$ cat src/rtl/keypad_pkg.sv
// keypad_pkg: shared key codes, FSM states, frame result encoding and key map
// for the 4x4 keypad scanner (optional auto-repeat: KEYPAD_AUTOREPEAT_EN).
package keypad_pkg;

  localparam logic [3:0] KEY_0 = 4'h0;
  localparam logic [3:0] KEY_1 = 4'h1;
  localparam logic [3:0] KEY_2 = 4'h2;
  localparam logic [3:0] KEY_3 = 4'h3;
  localparam logic [3:0] KEY_4 = 4'h4;
  localparam logic [3:0] KEY_5 = 4'h5;
  localparam logic [3:0] KEY_6 = 4'h6;
  localparam logic [3:0] KEY_7 = 4'h7;
  localparam logic [3:0] KEY_8 = 4'h8;
  localparam logic [3:0] KEY_9 = 4'h9;
  localparam logic [3:0] KEY_A = 4'hA;
  localparam logic [3:0] KEY_B = 4'hB;
  localparam logic [3:0] KEY_C = 4'hC;
  localparam logic [3:0] KEY_D = 4'hD;
  localparam logic [3:0] KEY_E = 4'hE;
  localparam logic [3:0] KEY_F = 4'hF;

  localparam logic [3:0] KEY_STAR  = 4'hE;
  localparam logic [3:0] KEY_HASH  = 4'hF;
  localparam logic [3:0] KEY_CLEAR = 4'hD;

  typedef enum logic [1:0] {IDLE, DEBOUNCE, PRESSED, RELEASE} key_state_e;

  typedef enum logic [1:0] {NONE, SINGLE, MULTI} frame_res_e;

  // Legend of the key at matrix position pos = {col, row}
  function automatic logic [3:0] key_map(input logic [3:0] pos);
    logic [3:0] code;
    case (pos)
      4'h0: code = KEY_1;
      4'h1: code = KEY_4;
      4'h2: code = KEY_7;
      4'h3: code = KEY_STAR;
      4'h4: code = KEY_2;
      4'h5: code = KEY_5;
      4'h6: code = KEY_8;
      4'h7: code = KEY_0;
      4'h8: code = KEY_3;
      4'h9: code = KEY_6;
      4'hA: code = KEY_9;
      4'hB: code = KEY_HASH;
      4'hC: code = KEY_A;
      4'hD: code = KEY_B;
      4'hE: code = KEY_C;
      4'hF: code = KEY_D;
    endcase
    return code;
  endfunction

endpackage

$ cat src/rtl/keypad_scan_4x4_scan_tick_gen.sv
// scan_tick_gen: prescaler emitting a 1-cycle tick every CLK_HZ/SCAN_HZ cycles.
module scan_tick_gen #(
  parameter int unsigned CLK_HZ  = 50000000,
  parameter int unsigned SCAN_HZ = 1000
) (
  input  logic clk,
  input  logic rst,
  output logic tick
);

  localparam int unsigned DIV  = (CLK_HZ / SCAN_HZ < 1) ? 1 : CLK_HZ / SCAN_HZ;
  localparam int unsigned CW   = (DIV > 1) ? $clog2(DIV) : 1;
  localparam logic [CW-1:0] LAST = CW'(DIV - 1);

  logic [CW-1:0] cnt_q;

  // free-running divider, wraps on the tick cycle
  always_ff @(posedge clk or negedge rst) begin
    if (!rst)               cnt_q <= '0;
    else if (cnt_q == LAST) cnt_q <= '0;
    else                    cnt_q <= cnt_q + 1'b1;
  end

  assign tick = (cnt_q == LAST);

endmodule

$ cat src/rtl/keypad_scan_4x4.sv
// keypad_scan_4x4: 4x4 matrix scanner with frame-based debounce.
// Optional auto-repeat of valid when KEYPAD_AUTOREPEAT_EN is defined.
module keypad_scan_4x4
  import keypad_pkg::*;
#(
  parameter int unsigned CLK_HZ          = 50000000,
  parameter int unsigned SCAN_HZ         = 1000,
  parameter int unsigned DEBOUNCE_FRAMES = 8,
  parameter int unsigned DUR_W           = 16
`ifdef KEYPAD_AUTOREPEAT_EN
  , parameter int unsigned REPEAT_DELAY  = 500
  , parameter int unsigned REPEAT_RATE   = 100
`endif
) (
  input  logic             clk,
  input  logic             rst,
  input  logic [3:0]       row_in,
  output logic [3:0]       col_out,
  output logic [3:0]       key_code,
  output logic             valid,
  output logic [DUR_W-1:0] press_duration
);

  localparam int unsigned CNT_W = $clog2(DEBOUNCE_FRAMES + 1);
  localparam logic [CNT_W-1:0] DB_N = CNT_W'(DEBOUNCE_FRAMES);

  logic             tick;
  logic [3:0]       row_meta, row_sync;
  logic [1:0]       col_q;
  logic [11:0]      hits_q;
  logic [15:0]      frame_hits;
  logic             frame_end;
  logic [4:0]       n_hits;
  logic [3:0]       frame_code;
  logic             cand_seen;
  frame_res_e       frame_res;

  key_state_e       state_q, state_d;
  logic [3:0]       cand_q, cand_d;
  logic [CNT_W-1:0] cnt_q, cnt_d, cnt_inc;
  logic [3:0]       code_q, code_d;
  logic             valid_q, valid_d;
  logic [DUR_W-1:0] dur_q, dur_d;

  scan_tick_gen #(.CLK_HZ(CLK_HZ), .SCAN_HZ(SCAN_HZ)) u_tick (
    .clk  (clk),
    .rst  (rst),
    .tick (tick)
  );

  // two-stage synchronizer; idle rows read high
  always_ff @(posedge clk or negedge rst) begin
    if (!rst) begin
      row_meta <= '1;
      row_sync <= '1;
    end else begin
      row_meta <= row_in;
      row_sync <= row_meta;
    end
  end

  // sample the driven column on each tick, then step to the next column
  always_ff @(posedge clk or negedge rst) begin
    if (!rst) begin
      col_q  <= '0;
      hits_q <= '0;
    end else if (tick) begin
      col_q <= col_q + 1'b1;
      case (col_q)
        2'd0:    hits_q[3:0]  <= ~row_sync;
        2'd1:    hits_q[7:4]  <= ~row_sync;
        2'd2:    hits_q[11:8] <= ~row_sync;
        default: ;
      endcase
    end
  end

  assign col_out    = ~(4'b0001 << col_q);
  assign frame_end  = tick && (col_q == 2'd3);
  assign frame_hits = {~row_sync, hits_q};

  // classify the completed frame and look for the candidate key in it
  always_comb begin
    n_hits     = '0;
    frame_code = '0;
    cand_seen  = 1'b0;
    for (int unsigned i = 0; i < 16; i++) begin
      if (frame_hits[i]) begin
        n_hits     = n_hits + 5'd1;
        frame_code = key_map(4'(i));
        if (key_map(4'(i)) == cand_q) cand_seen = 1'b1;
      end
    end
    frame_res = (n_hits == 5'd0) ? NONE : (n_hits == 5'd1) ? SINGLE : MULTI;
  end

  // debounce FSM, advanced only at frame end
  always_comb begin
    state_d = state_q;
    cand_d  = cand_q;
    cnt_d   = cnt_q;
    code_d  = code_q;
    valid_d = valid_q;
    dur_d   = dur_q;
    cnt_inc = cnt_q + CNT_W'(1);
    if (frame_end) begin
      if ((state_q == PRESSED || state_q == RELEASE) && dur_q != '1)
        dur_d = dur_q + 1'b1;
      case (state_q)
        IDLE: begin
          if (frame_res == SINGLE) begin
            state_d = DEBOUNCE;
            cand_d  = frame_code;
            cnt_d   = CNT_W'(1);
          end
        end
        DEBOUNCE: begin
          if (frame_res == SINGLE && frame_code == cand_q) begin
            cnt_d = cnt_inc;
            if (cnt_inc >= DB_N) begin
              state_d = PRESSED;
              code_d  = cand_q;
              valid_d = 1'b1;
              dur_d   = '0;
            end
          end else if (frame_res == SINGLE) begin
            cand_d = frame_code;
            cnt_d  = CNT_W'(1);
          end else begin
            state_d = IDLE;
          end
        end
        PRESSED: begin
          if (!cand_seen) begin
            state_d = RELEASE;
            cnt_d   = CNT_W'(1);
          end
        end
        RELEASE: begin
          if (cand_seen) begin
            state_d = PRESSED;
          end else begin
            cnt_d = cnt_inc;
            if (cnt_inc >= DB_N) begin
              state_d = IDLE;
              valid_d = 1'b0;
            end
          end
        end
        default: state_d = IDLE;
      endcase
    end
  end

  // FSM and output registers
  always_ff @(posedge clk or negedge rst) begin
    if (!rst) begin
      state_q <= IDLE;
      cand_q  <= '0;
      cnt_q   <= '0;
      code_q  <= '0;
      valid_q <= 1'b0;
      dur_q   <= '0;
    end else begin
      state_q <= state_d;
      cand_q  <= cand_d;
      cnt_q   <= cnt_d;
      code_q  <= code_d;
      valid_q <= valid_d;
      dur_q   <= dur_d;
    end
  end

  assign key_code       = code_q;
  assign press_duration = dur_q;

`ifdef KEYPAD_AUTOREPEAT_EN
  localparam logic [DUR_W-1:0] RPT_DLY  = DUR_W'(REPEAT_DELAY);
  localparam logic [DUR_W-1:0] RPT_LAST = DUR_W'(REPEAT_RATE - 1);

  logic [DUR_W-1:0] rpt_q;
  logic             rpt_gap;

  // phase within the repeat period; phase 0 is the one-frame low gap
  always_ff @(posedge clk or negedge rst) begin
    if (!rst)                                      rpt_q <= '0;
    else if (state_d != PRESSED || dur_d < RPT_DLY) rpt_q <= '0;
    else if (frame_end)
      rpt_q <= (dur_d == RPT_DLY || rpt_q == RPT_LAST) ? '0 : rpt_q + 1'b1;
  end

  assign rpt_gap = (state_q == PRESSED) && (dur_q >= RPT_DLY) && (rpt_q == '0);
  assign valid   = valid_q & ~rpt_gap;
`else
  assign valid = valid_q;
`endif

endmodule
$ cat config.mk
export PLATFORM = asap7
export DESIGN_NAME = keypad_scan_4x4
export DESIGN_NICKNAME = d
export VERILOG_FILES = /design/src/rtl/keypad_pkg.sv /design/src/rtl/keypad_scan_4x4_scan_tick_gen.sv /design/src/rtl/keypad_scan_4x4.sv
export SDC_FILE = /design/constraint.sdc
export NUM_CORES = 1
export LEC_CHECK = 0
export BUFFER_PORTS_ARGS = -buffer_cell BUFx2_ASAP7_75t_R
export CAP_MARGIN = 20
export CORE_MARGIN = 1
export CORE_UTILIZATION = 45
export CORNER = TC
export DETAILED_ROUTE_END_ITERATION = 7
export PLACE_DENSITY = 0.73
export SYNTH_ARGS = -nofsm -noshare
export SYNTH_HDL_FRONTEND = slang
export SYNTH_HIERARCHICAL = 1
export SYNTH_MINIMUM_KEEP_SIZE = 0
export SYNTH_SLANG_ARGS = --single-unit
export TNS_END_PERCENT = 30
$ cat constraint.sdc
# times in ps, capacitances in fF
create_clock -name clk -period 880 [get_ports clk]
set_input_delay 176 -clock clk [delete_from_list [all_inputs] [get_ports clk]]
set_output_delay 176 -clock clk [all_outputs]
set_load 1 [all_outputs]
# Word-level counts from Yosys, hierarchy flattened

Index checks and enable logic that the tools add are counted.

Register bits: 69
Logic and storage cells: 182

Add/subtract/negate cells: 19
Order comparisons: 1
Eq/ne operators: 36
Shift-type cells: 1
Multiplexer cells: 92
Bitwise gates (word level): 2
Reductions and logical operators: 18

Operators with widths:

| kind                                                                   | count |
|---|---|
| 4-bit 2-to-1 mux                                                       | 21 |
| 16-bit 2-to-1 mux                                                      | 5 |
| 5-bit by 1-bit adder with 5-bit output (second input constant)         | 15 |
| 5-bit 2-to-1 mux                                                       | 15 |
| 1-bit 2-to-1 mux                                                       | 38 |
| 16-bit by 1-bit adder with 16-bit output (second input constant)       | 2 |
| 4-bit equality test (first input constant)                             | 8 |
| 2-bit 2-to-1 mux                                                       | 9 |
| 16-bit equality test (second input constant)                           | 1 |
| 3-bit by 4-bit equality test with 1-bit output (first input constant)  | 4 |
| 16-bit != test (second input constant)                                 | 1 |
| 4-bit case mux with 4 select lines                                     | 1 |
| 2-bit != test (second input constant)                                  | 6 |
| 6-bit AND reduction                                                    | 2 |
| 2-bit equality test (second input constant)                            | 4 |
| 2-bit by 4-bit equality test with 1-bit output (first input constant)  | 2 |
| 4-bit inverter                                                         | 2 |
| 2-bit case mux with 4 select lines                                     | 1 |
| 4-bit case mux with 2 select lines                                     | 1 |
| 2-bit by 1-bit equality test with 1-bit output (second input constant) | 3 |
| 3-bit != test (second input constant)                                  | 2 |
| 2-bit AND reduction                                                    | 3 |
| 3-bit AND reduction                                                    | 2 |
| 5-bit by 1-bit equality test with 1-bit output (second input constant) | 1 |
| 16 further kinds                                                       | 20 |

# Longest topological paths before layout

Gate-level depths: netlist of run 1.

Depth in word-level cells: 38
Mapped depth: 23

# Hierarchy

The synthesis of run 1 kept the hierarchy.

Modules (own cells, without submodules):

| module          | instances | cells an instance | area each (um2) | seq. area each (um2) |
|---|---|---|---|---|
| keypad_scan_4x4 | 1         | 500               | 63.277          | 20.091 |
| scan_tick_gen   | 1         | 66                | 11.052          | 6.065 |

# Least setup slack after synthesis of run 1

OpenSTA, ideal clock, no wires.

Path type: register to register
Start: register hits_q[4]
End: register code_q[0], in the netlist key_code[0]
Arrival time: 830.2 ps
Path slack: 31.1 ps
Stages on the path, launching flop included: 20
Clock period less this slack: 848.9 ps
Path through: DFFASRHQNx1 -> BUFx6f -> XNOR2x2 -> XNOR2x1 -> XNOR2x2 -> NAND2x1 -> NAND2x1 -> FAx1 -> FAx1 -> INVx1 -> FAx1 -> FAx1 -> XNOR2x2 -> AND3x1 -> OA21x2 -> AND4x2 -> AND3x2 -> AND3x1 -> BUFx6f -> OA21x2

Word-level cells in the longest chain between the ends: 29
Elaborated cells between the ends (all ways): 43
Those cells by class: 11 x add/sub; 3 x eq/ne; 26 x mux; 3 x reduce/logical

RTL lines:

| what                                           | RTL line               | text |
|---|---|---|
| from (decl)                                    | keypad_scan_4x4.sv:30  | `logic [11:0] hits_q;` |
| from (signal assigned)                         | keypad_scan_4x4.sv:71  | `2'd1: hits_q[7:4] <= ~row_sync;` |
| 5-bit 2-to-1 mux                               | keypad_scan_4x4.sv:88  | `if (frame_hits[i]) begin` |
| 5-bit by 1-bit adder with 5-bit output         | keypad_scan_4x4.sv:89  | `n_hits = n_hits + 5'd1;` |
| 5-bit 2-to-1 mux                               | keypad_scan_4x4.sv:88  |  |
| 5-bit by 1-bit adder with 5-bit output         | keypad_scan_4x4.sv:89  |  |
| 5-bit 2-to-1 mux                               | keypad_scan_4x4.sv:88  |  |
| 5-bit by 1-bit adder with 5-bit output         | keypad_scan_4x4.sv:89  |  |
| 5-bit 2-to-1 mux                               | keypad_scan_4x4.sv:88  |  |
| 5-bit by 1-bit adder with 5-bit output         | keypad_scan_4x4.sv:89  |  |
| (+12 left out)                                 | --                     |  |
| 5-bit 2-to-1 mux                               | keypad_scan_4x4.sv:88  |  |
| 5-bit by 1-bit adder with 5-bit output         | keypad_scan_4x4.sv:89  |  |
| 5-bit 2-to-1 mux                               | keypad_scan_4x4.sv:88  |  |
| 5-bit by 1-bit equality test with 1-bit output | keypad_scan_4x4.sv:94  | `frame_res = (n_hits == 5'd0) ? NONE : (n_hits == 5'd1) ? SINGLE : MULTI;` |
| 2-bit 2-to-1 mux (2 in series)                 | keypad_scan_4x4.sv:94  |  |
| 2-bit by 1-bit equality test with 1-bit output | keypad_scan_4x4.sv:118 | `if (frame_res == SINGLE && frame_code == cand_q) begin` |
| 1-bit logical AND (*)                          | keypad_scan_4x4.sv:118 |  |
| 4-bit AND reduction (no source line) (*)       | --                     |  |
| to (signal assigned)                           | keypad_scan_4x4.sv:168 | `code_q <= code_d;` |
| to (decl)                                      | keypad_scan_4x4.sv:41  | `logic [3:0] code_q, code_d;` |

Every way passes the cells marked *; elsewhere a longest branch is shown, timed or not.
A chain may end at the register's enable or synchronous reset.

# Worst setup path in the final report of run 1

Start: register hits_q[3]
End: register code_q[1], in the netlist key_code[1]

Word-level cells in the longest chain between the ends: 31
Elaborated cells between the ends (all ways): 46
Those cells by class: 12 x add/sub; 3 x eq/ne; 28 x mux; 3 x reduce/logical

RTL lines:

| what                                           | RTL line               | text |
|---|---|---|
| from (signal assigned)                         | keypad_scan_4x4.sv:70  | `2'd0: hits_q[3:0] <= ~row_sync;` |
| 5-bit 2-to-1 mux                               | keypad_scan_4x4.sv:88  |  |
| 5-bit by 1-bit adder with 5-bit output         | keypad_scan_4x4.sv:89  |  |
| 5-bit 2-to-1 mux                               | keypad_scan_4x4.sv:88  |  |
| 5-bit by 1-bit adder with 5-bit output         | keypad_scan_4x4.sv:89  |  |
| 5-bit 2-to-1 mux                               | keypad_scan_4x4.sv:88  |  |
| 5-bit by 1-bit adder with 5-bit output         | keypad_scan_4x4.sv:89  |  |
| 5-bit 2-to-1 mux                               | keypad_scan_4x4.sv:88  |  |
| 5-bit by 1-bit adder with 5-bit output         | keypad_scan_4x4.sv:89  |  |
| (+14 left out)                                 | --                     |  |
| 5-bit 2-to-1 mux                               | keypad_scan_4x4.sv:88  |  |
| 5-bit by 1-bit adder with 5-bit output         | keypad_scan_4x4.sv:89  |  |
| 5-bit 2-to-1 mux                               | keypad_scan_4x4.sv:88  |  |
| 5-bit by 1-bit equality test with 1-bit output | keypad_scan_4x4.sv:94  |  |
| 2-bit 2-to-1 mux (2 in series)                 | keypad_scan_4x4.sv:94  |  |
| 2-bit by 1-bit equality test with 1-bit output | keypad_scan_4x4.sv:118 |  |
| 1-bit logical AND (*)                          | keypad_scan_4x4.sv:118 |  |
| 4-bit AND reduction (no source line) (*)       | --                     |  |

Marked as above.

==> flow_metrics.tcl, run 1 <==
set metrics [dict create \
    status "finished clean" \
    drt-vias-per-instance 7.08 \
    synthFlopType "DFFASRHQNx1" \
    reg2regPathDepth 21 \
    synth_cell_types 46 \
    power.density_nw_per_um2 1580 \
    syn2layout_area_growth_pct 10.6 \
    cp-startpoint "hits_q[3]" \
    h-tree-depth 3 \
    crit_required_ps 927 \
    post_drt_wl_per_cell_um 1.81 \
    syn_area_um2 74.3 \
    place_ws_ps 11.0 \
    setup_ws_ps 47.6 \
    drt_iter0_drc 81 \
    dr_wl_m3_um 726 \
    clock_latency_ps 64 \
    maxSlewHeadroom 0.528 \
    synth_area_per_cell_um2 0.131 \
    yosysSeqAreaShare 0.352 \
    hold_violations 0 \
    reg2reg_slack_ps 48 \
    clockRootBuffer "BUFx4" \
    cp.arrival_ps 880 \
    hpwlAfterDp_mm 1.03 \
    yosys_register_bits 69 \
    rr_startpoint "hits_q[3]" \
    drive_above_1_share 0.286 \
    cp_max_fo 9 \
    die_x_um 14.9 \
    rsz0062_at_grt "no" \
    layout.nets 667 \
    fin_total_pwr_uw 130 \
    rr_endpoint "key_code[1]" \
    fp.dieArea_um2 221 \
    wl_m2_um 515 \
    vias 5338 \
    hold_path_class "reg -> reg" \
    ioPinCount 31 \
    drc 0 \
    critPathKind "reg -> reg" \
    finalCritPeriodShare 0.946 \
    grt_max_degree 44 \
    io_buffers 30 \
    endpoint "key_code[1]" \
    die_h_um 14.9 \
    cts_tree "built" \
    finalSetupViolations 0 \
    cts_buffers 9 \
    grt_use_total 0.0763 \
    endpoint_kind "register" \
    synth_cells 566 \
    grt-ovfl-total 0 \
    synth_warnings 33 \
    grt_pass1_wl_mm 2.29 \
    max_freq_mhz 1200 \
    slew_violations 0 \
    ant_nets 0 \
    maxCapViolCount 0 \
    path_clk_slew_ps 25 \
    async_flop_share 1.00 \
    max-clock-path-buffers 2 \
    setup-tns-final_ps 0 \
    dpl-instance-area_um2 80.3 \
    core_area_um2 162 \
    cts.sinks 69 \
    clock-skew-final_ps 4.09 \
    num_rows 47 \
    first_pass_iters 4 \
    antenna-diode-count 0 \
    place.gp.congestion 0.580 \
    routed_wirelength_mm 1.36 \
    ir_drop_mv 0.630 \
    fin_crit_ps 832 \
    final_cell_area_um2 82.2 \
    tightest_slew_ps 151 \
    first_global_vias 4994 \
    p_leak_nw 69.6 \
    start_kind "register" \
    start_util 0.458 \
    dr_wl_m4_um 88 \
    holdBufCountCts 0 \
]
-- metrics by stage --
step                utilization  cells  hold slack, ps
floorplan                     -    633            46.6
global placement          0.494    736            46.7
detailed placement        0.494    736            47.3
CTS                       0.505    752            46.1
global route              0.506    754            47.4
finish                    0.506    754            45.7
-- timing repair --
| action | CTS | global route |
|---|---|---|
| gates resized for setup | 0 | 2 |
| setup buffers | 0 | 2 |
| setup endpoints to repair | 0 | 27 |
-- area by class of cell --
cell class / instances / area [um2]
well taps: 94 / 2.74
clock buffers: 10 / 1.12
inverters: 68 / 2.97
flip-flops and latches: 69 / 26.2
multi-input cells: 397 / 42.5
repair buffers: 41 / 3.15
clock inverters: 6 / 0.554
tie cells: 69 / 3.02
fillers: 827 / 80.2
-- synthesized netlist by cell type, types with 12 or more instances --
library cell	n	share of area
OA211x2	22	0.035
AND4x1	12	0.016
BUFx2	20	0.020
NOR2x1	34	0.040
AND2x2	24	0.028
NAND2x1	42	0.049
XNOR2x2	19	0.041
AND3x1	26	0.031
OA21x2	19	0.026
OR4x1	22	0.030
INVx1	68	0.040
AO21x1	40	0.047
OAI21x1	12	0.019
DFFASRHQNx1	69	0.35
OR2x2	16	0.019
OR3x1	34	0.040
-- layer usage --
metal,part of all wire,track usage
M2,0.38,0.172
M5,0.023,0.0176
M3,0.53,0.162
M4,0.065,0.0169
M7,0,0
M6,0,0
-- where the power goes --
part	internal (mW)	leakage (nW)	switching (mW)	total, mW
sequential	0.0540	10.2	0.00109	0.0551
combinational	0.00331	57.4	0.00727	0.0106
clock	0.0267	2.05	0.0371	0.0638
-- critical path, stage by stage, from the launching register on --
cell and delay (ps):
DFFASRHQNx1 67, XNOR2x2 35, XNOR2x1 26, XNOR2x2 51, NAND2x1 21, NAND2x1 21, FAx1 71, BUFx3 28
BUFx3 19, XNOR2x2 27, OR3x1 34, OR4x1 39, AND3x1 24, NOR2x1 26, NOR3x1 28, XOR2x2 42
FAx1 53, XOR2x1 30, AND4x2 51, AND3x2 39, AND3x2 48, OA21x2 30
-- worst min-delay path by stage --
stage,cells after the start,from,end
final,1,row_meta[2],row_sync[2]
after global routing,1,row_meta[0],row_sync[0]
after CTS,1,row_meta[2],row_sync[2]
after detailed placement,1,row_meta[2],row_sync[2]
after global placement,1,row_meta[2],row_sync[2]
after floorplan,1,row_meta[0],row_sync[0]
-- cell usage in the layout, fill, tap and decap left out, types with 12 or more instances in the layout --
| cell | Yosys | routed |
|---|---|---|
| DFFASRHQNx1 | 69 | 69 |
| TIEHIx1 | 2 | 69 |
| INVx1 | 68 | 68 |
| NAND2x1 | 42 | 41 |
| AO21x1 | 40 | 40 |
| OR3x1 | 34 | 34 |
| NOR2x1 | 34 | 34 |
| BUFx2 | 20 | 30 |
| AND3x1 | 26 | 25 |
| AND2x2 | 24 | 24 |
| OR4x1 | 22 | 22 |
| OA211x2 | 22 | 22 |
| XNOR2x2 | 19 | 19 |
| OA21x2 | 19 | 19 |
| OR2x2 | 16 | 16 |
| OAI21x1 | 12 | 12 |
| AND4x1 | 12 | 12 |
-- registers in the layout (all words and copies together) (netlist names) --
| register | count |
|---|---|
| row_meta | 4 |
| key_code | 4 |
| valid | 1 |
| cand_q | 4 |
| state_q | 2 |
| cnt_q | 4 |
| row_sync | 4 |
| col_q | 2 |
| press_duration | 16 |
| u_tick/cnt_q | 16 |
| hits_q | 12 |
-- kinds of logic after synthesis --
kind of cell | share of synthesized area
AOI/OAI and AO/OA | 0.207
xor gates and xnor gates | 0.0651
adders and majority gates | 0.0200
other | 0.00118
DFF | 0.352
and+or+nand+nor | 0.279
buffers and inverters | 0.0761
Note: power is estimated with default switching activity, not from simulation.
==> inputs of run 2 (changes only) <==
--- a/config.mk
+++ b/config.mk
@@ -5,6 +5,7 @@
 export SDC_FILE = /design/constraint.sdc
 export NUM_CORES = 1
 export LEC_CHECK = 0
+export ABC_AREA = 1
 export BUFFER_PORTS_ARGS = -buffer_cell BUFx2_ASAP7_75t_R
 export CAP_MARGIN = 20
 export CORE_MARGIN = 1
==> run 2 against run 1 <==
Highest routed layer unchanged. Fmax shrank 2.0%. Register-to-register slack lost 17 ps. Routed wire length shrank 1.3%. Critical path type unchanged. Design area grew 12%. Area after synthesis grew 9.7%. Clock-buffer cell count grew 1. Critical path depth grew 5.
==> flow_metrics.tcl, run 2 <==
set metrics [dict create \
    yosys_register_bits 69 \
    finalSetupViolations 0 \
    io_buffers 30 \
    max_freq_mhz 1180 \
    cts_buffers 9 \
    cts-resized-gates 0 \
    wl_m2_um 515 \
    syn2layout_area_growth_pct 13.0 \
    clockRootBuffer "BUFx4" \
    critPathKind "reg -> reg" \
    fin_crit_ps 850 \
    holdWs_ps 43.1 \
    num_rows 49 \
    place.gp.congestion 0.548 \
    core_area_um2 177 \
    power.density_nw_per_um2 1360 \
    grt_use_total 0.0720 \
    ir_drop_mv 0.693 \
    clock_latency_ps 64 \
    post-route-util 0.520 \
    yosysSeqAreaShare 0.321 \
    synth_commonest_cells "93 x INVx1, 69 x DFFASRHQNx1, 68 x NOR2x1, 56 x NAND2x1, 34 x AO21x1" \
    hold_end "row_sync[0]" \
    post_drt_wl_per_cell_um 1.61 \
    clock-skew-final_ps 4.53 \
    synth_area_per_cell_um2 0.133 \
    worstHoldStart "row_meta[0]" \
    reg2reg_slack_ps 30 \
    synth_warnings 33 \
    layout_common_cells "93 x INVx1, 69 x DFFASRHQNx1, 69 x TIEHIx1" \
    maxCapViolCount 0 \
    antenna-diode-count 0 \
    rr_endpoint "press_duration[13]" \
    top_layer_used "M5" \
    grt_pass1_wl_mm 2.32 \
    hpwlAfterDp_mm 1.10 \
    setup-tns-final_ps 0 \
    drt-vias-per-instance 6.28 \
    max-clock-path-buffers 2 \
    syn_area_um2 81.5 \
    async_flop_share 1.00 \
    fp.dieArea_um2 239 \
    first_pass_iters 4 \
    dpl-instance-area_um2 89.9 \
    dr_wl_m3_um 718 \
    cp_max_fo 20 \
    h-tree-depth 3 \
    mostFrequentLayoutCell "INVx1" \
    ioPinCount 31 \
    cp.arrival_ps 897 \
    cts.sinks 69 \
    start_kind "register" \
    fin_total_pwr_uw 125 \
    whs_path_depth 1 \
    yosysTopAreaCell "DFFASRHQNx1" \
    endpoint_kind "register" \
    grt-ovfl-total 0 \
    grt_max_degree 50 \
    yosys-top-cells-area "DFFASRHQNx1 32%, NOR2x1 7.3%, NAND2x1 6.0%" \
    die_x_um 15.5 \
    finalCritPeriodShare 0.966 \
    drt_iter0_drc 156 \
    p_leak_nw 79.4 \
    crit_required_ps 927 \
    ant_nets 0 \
    drc 0 \
    status "finished clean" \
    synth_cell_types 42 \
    slew_violations 0 \
    dr_wl_m4_um 84 \
    drive_above_1_share 0.267 \
    yosys.area.top_type_share 0.321 \
    synth_cells 611 \
    hold_path_class "reg -> reg" \
    routed_wirelength_mm 1.35 \
    die_h_um 15.5 \
    reg2regPathDepth 26 \
    synthFlopType "DFFASRHQNx1" \
    vias 5249 \
    final_cell_area_um2 92.1 \
    rr_startpoint "hits_q[0]" \
    path_clk_slew_ps 23 \
    first_global_vias 5128 \
    maxSlewHeadroom 0.486 \
    start_util 0.460 \
    hold_violations 0 \
    tightest_slew_ps 164 \
    layout.nets 745 \
    cts_tree "built" \
    yosysMostFrequentCell "INVx1" \
]
==> run 2: logic make-up after synthesis <==
family	synth area share
AO/OA/AOI/OAI	0.159
XOR/XNOR	0.0640
adder cells (fa/ha/maj)	0.0166
buffers and inverters	0.0746
flip-flops	0.321
other	0.00107
AND/OR/NAND/NOR	0.364
==> run 2: per-stage QoR <==
step / std cells / setup WS (ps)
2_1_floorplan: 678 / -51.0
3_3_place_gp: 813 / -37.8
3_5_place_dp: 813 / -56.0
4_1_cts: 832 / 3.61
5_1_grt: 836 / -2.55
6_report: 836 / 30.2
==> run 2: power by group <==
group / internal (mW) / switching (mW) / leakage (nW) / total (mW)
clock network: 0.0259 / 0.0346 / 1.87 / 0.0606
logic: 0.00254 / 0.00709 / 67.4 / 0.00970
registers: 0.0541 / 0.000795 / 10.2 / 0.0549
total: 0.0825 / 0.0425 / 79.4 / 0.125
==> run 2: layout make-up <==
cell class,count,area [um2]
sequential,69,26.2
multi-input combinational,426,49.2
timing repair buffer,60,4.87
clock buffer,11,1.17
tie,69,3.02
fill,905,85.1
clock inverter,5,0.423
inverter,98,4.40
tap,98,2.86
==> run 2: what timing repair did <==
item | in CTS | in global routing
pin swaps | 3 | 3
hold buffers | 0 | 0
setup endpoints to repair | 31 | 23
setup buffers | 3 | 4
==> run 2: worst max path at each step <==
| stage | cells after the start | startpoint | to | slack (ps) |
|---|---|---|---|---|
| floorplan | 24 | hits_q[0] | key_code[0] | -51 |
| global placement | 25 | hits_q[0] | press_duration[3] | -38 |
| detailed placement | 25 | hits_q[0] | press_duration[3] | -56 |
| CTS | 26 | hits_q[0] | press_duration[13] | 4 |
| global route | 23 | hits_q[0] | press_duration[13] | -3 |
| finish | 26 | hits_q[0] | press_duration[13] | 30 |
==> run 2: metal layers <==
layer,track usage,vias up
M7,0,-
M6,0,0
M5,0.0175,0
M4,0.0191,29
M3,0.152,192
M2,0.161,2932
M1,-,2096
==> run 2: worst max-delay path, stage by stage (launching register included) <==
cell and delay (ps):
DFFASRHQNx1 81, XOR2x1 42, NAND2x1 28, NAND3x1 26
NAND3x2 30, NAND3x1 15, AOI21x1 22, NOR2x2 19
FAx1 49, BUFx3 29, FAx1 49, INVx1 28
FAx1 42, INVx1 28, AOI21x1 25, NOR2x1 20
NAND2x1 18, FAx1 50, BUFx3 28, AOI21x1 9
OAI21x1 19, NOR2x2 19, NAND3x2 22, NOR2x2 18
NAND2x2 30, BUFx6f 34, AND3x4 35
==> inputs of run 3 (changes only) <==
--- a/config.mk
+++ b/config.mk
@@ -11,6 +11,7 @@
 export CORE_MARGIN = 1
 export CORE_UTILIZATION = 45
 export CORNER = TC
+export CTS_BUF_LIST = BUFx8_ASAP7_75t_R
 export DETAILED_ROUTE_END_ITERATION = 7
 export PLACE_DENSITY = 0.73
 export SYNTH_ARGS = -nofsm -noshare
==> run 3 against run 2 <==
Critical path depth down 1. Core utilization up 0.50 points. Fmax shrank 0.68%. Power increased by 14%. Global-route usage about the same. Combinational power barely moved. Highest routed layer unchanged.
==> flow_metrics.tcl, run 3 (synthesis results as in run 2) <==
set metrics [dict create \
    p_leak_nw 81.1 \
    clockRootBuffer "BUFx8" \
    ant_nets 0 \
    max_freq_mhz 1170 \
    grt_pass1_wl_mm 2.32 \
    dpl-instance-area_um2 89.9 \
    grt_use_total 0.0722 \
    holdBufCountCts 0 \
    crit_required_ps 917 \
    die_x_um 15.5 \
    drc 0 \
    layout.nets 748 \
    layout_common_cells "94 x INVx1, 69 x DFFASRHQNx1, 69 x TIEHIx1" \
    tightest_slew_ps 163 \
    path_clk_slew_ps 15 \
    core_area_um2 177 \
    cts_tree "built" \
    start_util 0.460 \
    cpPeakStageDelay_ps 78 \
    cts_buffers 9 \
    drt-vias-per-instance 6.34 \
    maxCapViolCount 0 \
    post_drt_wl_per_cell_um 1.61 \
    status "finished clean" \
    path_common_cell "FAx1" \
    fin_crit_ps 856 \
    maxSlewHeadroom 0.491 \
    final_cell_area_um2 93.0 \
    fin_total_pwr_uw 142 \
    finalSetupViolations 0 \
    h-tree-depth 3 \
    max-clock-path-buffers 2 \
    grt-ovfl-total 0 \
    first_pass_iters 4 \
    num_rows 49 \
    routed_wirelength_mm 1.35 \
    first_global_vias 5113 \
    hold_path_class "reg -> reg" \
    cpMaxStageDelayCell "DFFASRHQNx1" \
    power.density_nw_per_um2 1530 \
    syn2layout_area_growth_pct 14.1 \
    endpoint_kind "register" \
    finalCritPeriodShare 0.972 \
    ioPinCount 31 \
    ir_drop_mv 0.852 \
    hold_violations 0 \
    mostFrequentLayoutCell "INVx1" \
    drive_above_1_share 0.269 \
    vias 5323 \
    setup-tns-final_ps 0 \
    antenna-diode-count 0 \
    cp.arrival_ps 892 \
    start_kind "register" \
    critPathKind "reg -> reg" \
    rsz0062_at_grt "yes" \
    place.gp.congestion 0.548 \
    slew_violations 0 \
    clock-skew-final_ps 3.95 \
    drt_iter0_drc 134 \
    cts.sinks 69 \
    hpwlAfterDp_mm 1.10 \
    fp.dieArea_um2 239 \
    grt_max_degree 50 \
    die_h_um 15.5 \
    cp_max_fo 20 \
    clock_latency_ps 55 \
    cts-resized-gates 0 \
    io_buffers 30 \
]
[run 3: through the flow]
stage / worst slack [ps] / utilization / hold WS [ps] / instances
2_1_floorplan: -51.0 / - / 46.6 / 678
3_3_place_gp: -37.8 / 0.507 / 46.7 / 813
3_5_place_dp: -56.0 / 0.507 / 47.1 / 813
4_1_cts: 0.304 / 0.521 / 44.5 / 831
5_1_grt: -6.24 / 0.525 / 46.7 / 839
6_report: 24.4 / 0.525 / 44.3 / 839
[run 3: final cells by class]
class,count,area (um2)
Clock buffer,10,1.75
Sequential cell,69,26.2
Fill cell,893,84.2
Tap cell,98,2.86
Timing Repair Buffer,63,5.13
Clock inverter,6,0.467
Inverter,98,4.40
Tie cell,69,3.02
Multi-Input combinational cell,426,49.2
[run 3: critical path: cells and delay by family (launching register included)]
family	cells	cell delay, ps
compound gates	2	41
xor+xnor	1	42
fa+ha+maj	4	227
buf+inv	5	136
flops	1	78
simple gates	13	295
[run 3: worst paths after layout]
kind / depth (start not counted) / slack, ps / startpoint / to
worst max-delay path: 25 / 24 / hits_q[0] / press_duration[12]
worst min register to register: 1 / 44 / row_meta[0] / row_sync[0]
min in group asynchronous: 1 / 133 / rst / cnt_q[3]
worst min-delay path: 1 / 44 / row_meta[0] / row_sync[0]
max in group asynchronous: 2 / 580 / rst / row_sync[0]
worst max register to register: 25 / 24 / hits_q[0] / press_duration[12]
[run 3: layer usage]
metal  up-vias  global-route usage  wire length (um)
M7           -                   0                 0
M6           0                   0                 0
M5           0              0.0185                29
M4          33              0.0196                83
M3         203               0.152               719
M2        2986               0.161               516
M1        2101                   -                 -
[run 3: where the power goes]
part	leakage (nW)	total [mW]	internal (mW)	switching (mW)
clock	2.90	0.0774	0.0413	0.0361
sequential	10.2	0.0553	0.0545	0.000794
combinational	68.0	0.00973	0.00255	0.00711
[run 3: timing repair]
action | in CTS | in global routing
setup buffers | 2 | 8
setup endpoints to repair | 31 | 21
hold endpoints to repair | 0 | 0
pin swaps | 2 | 4
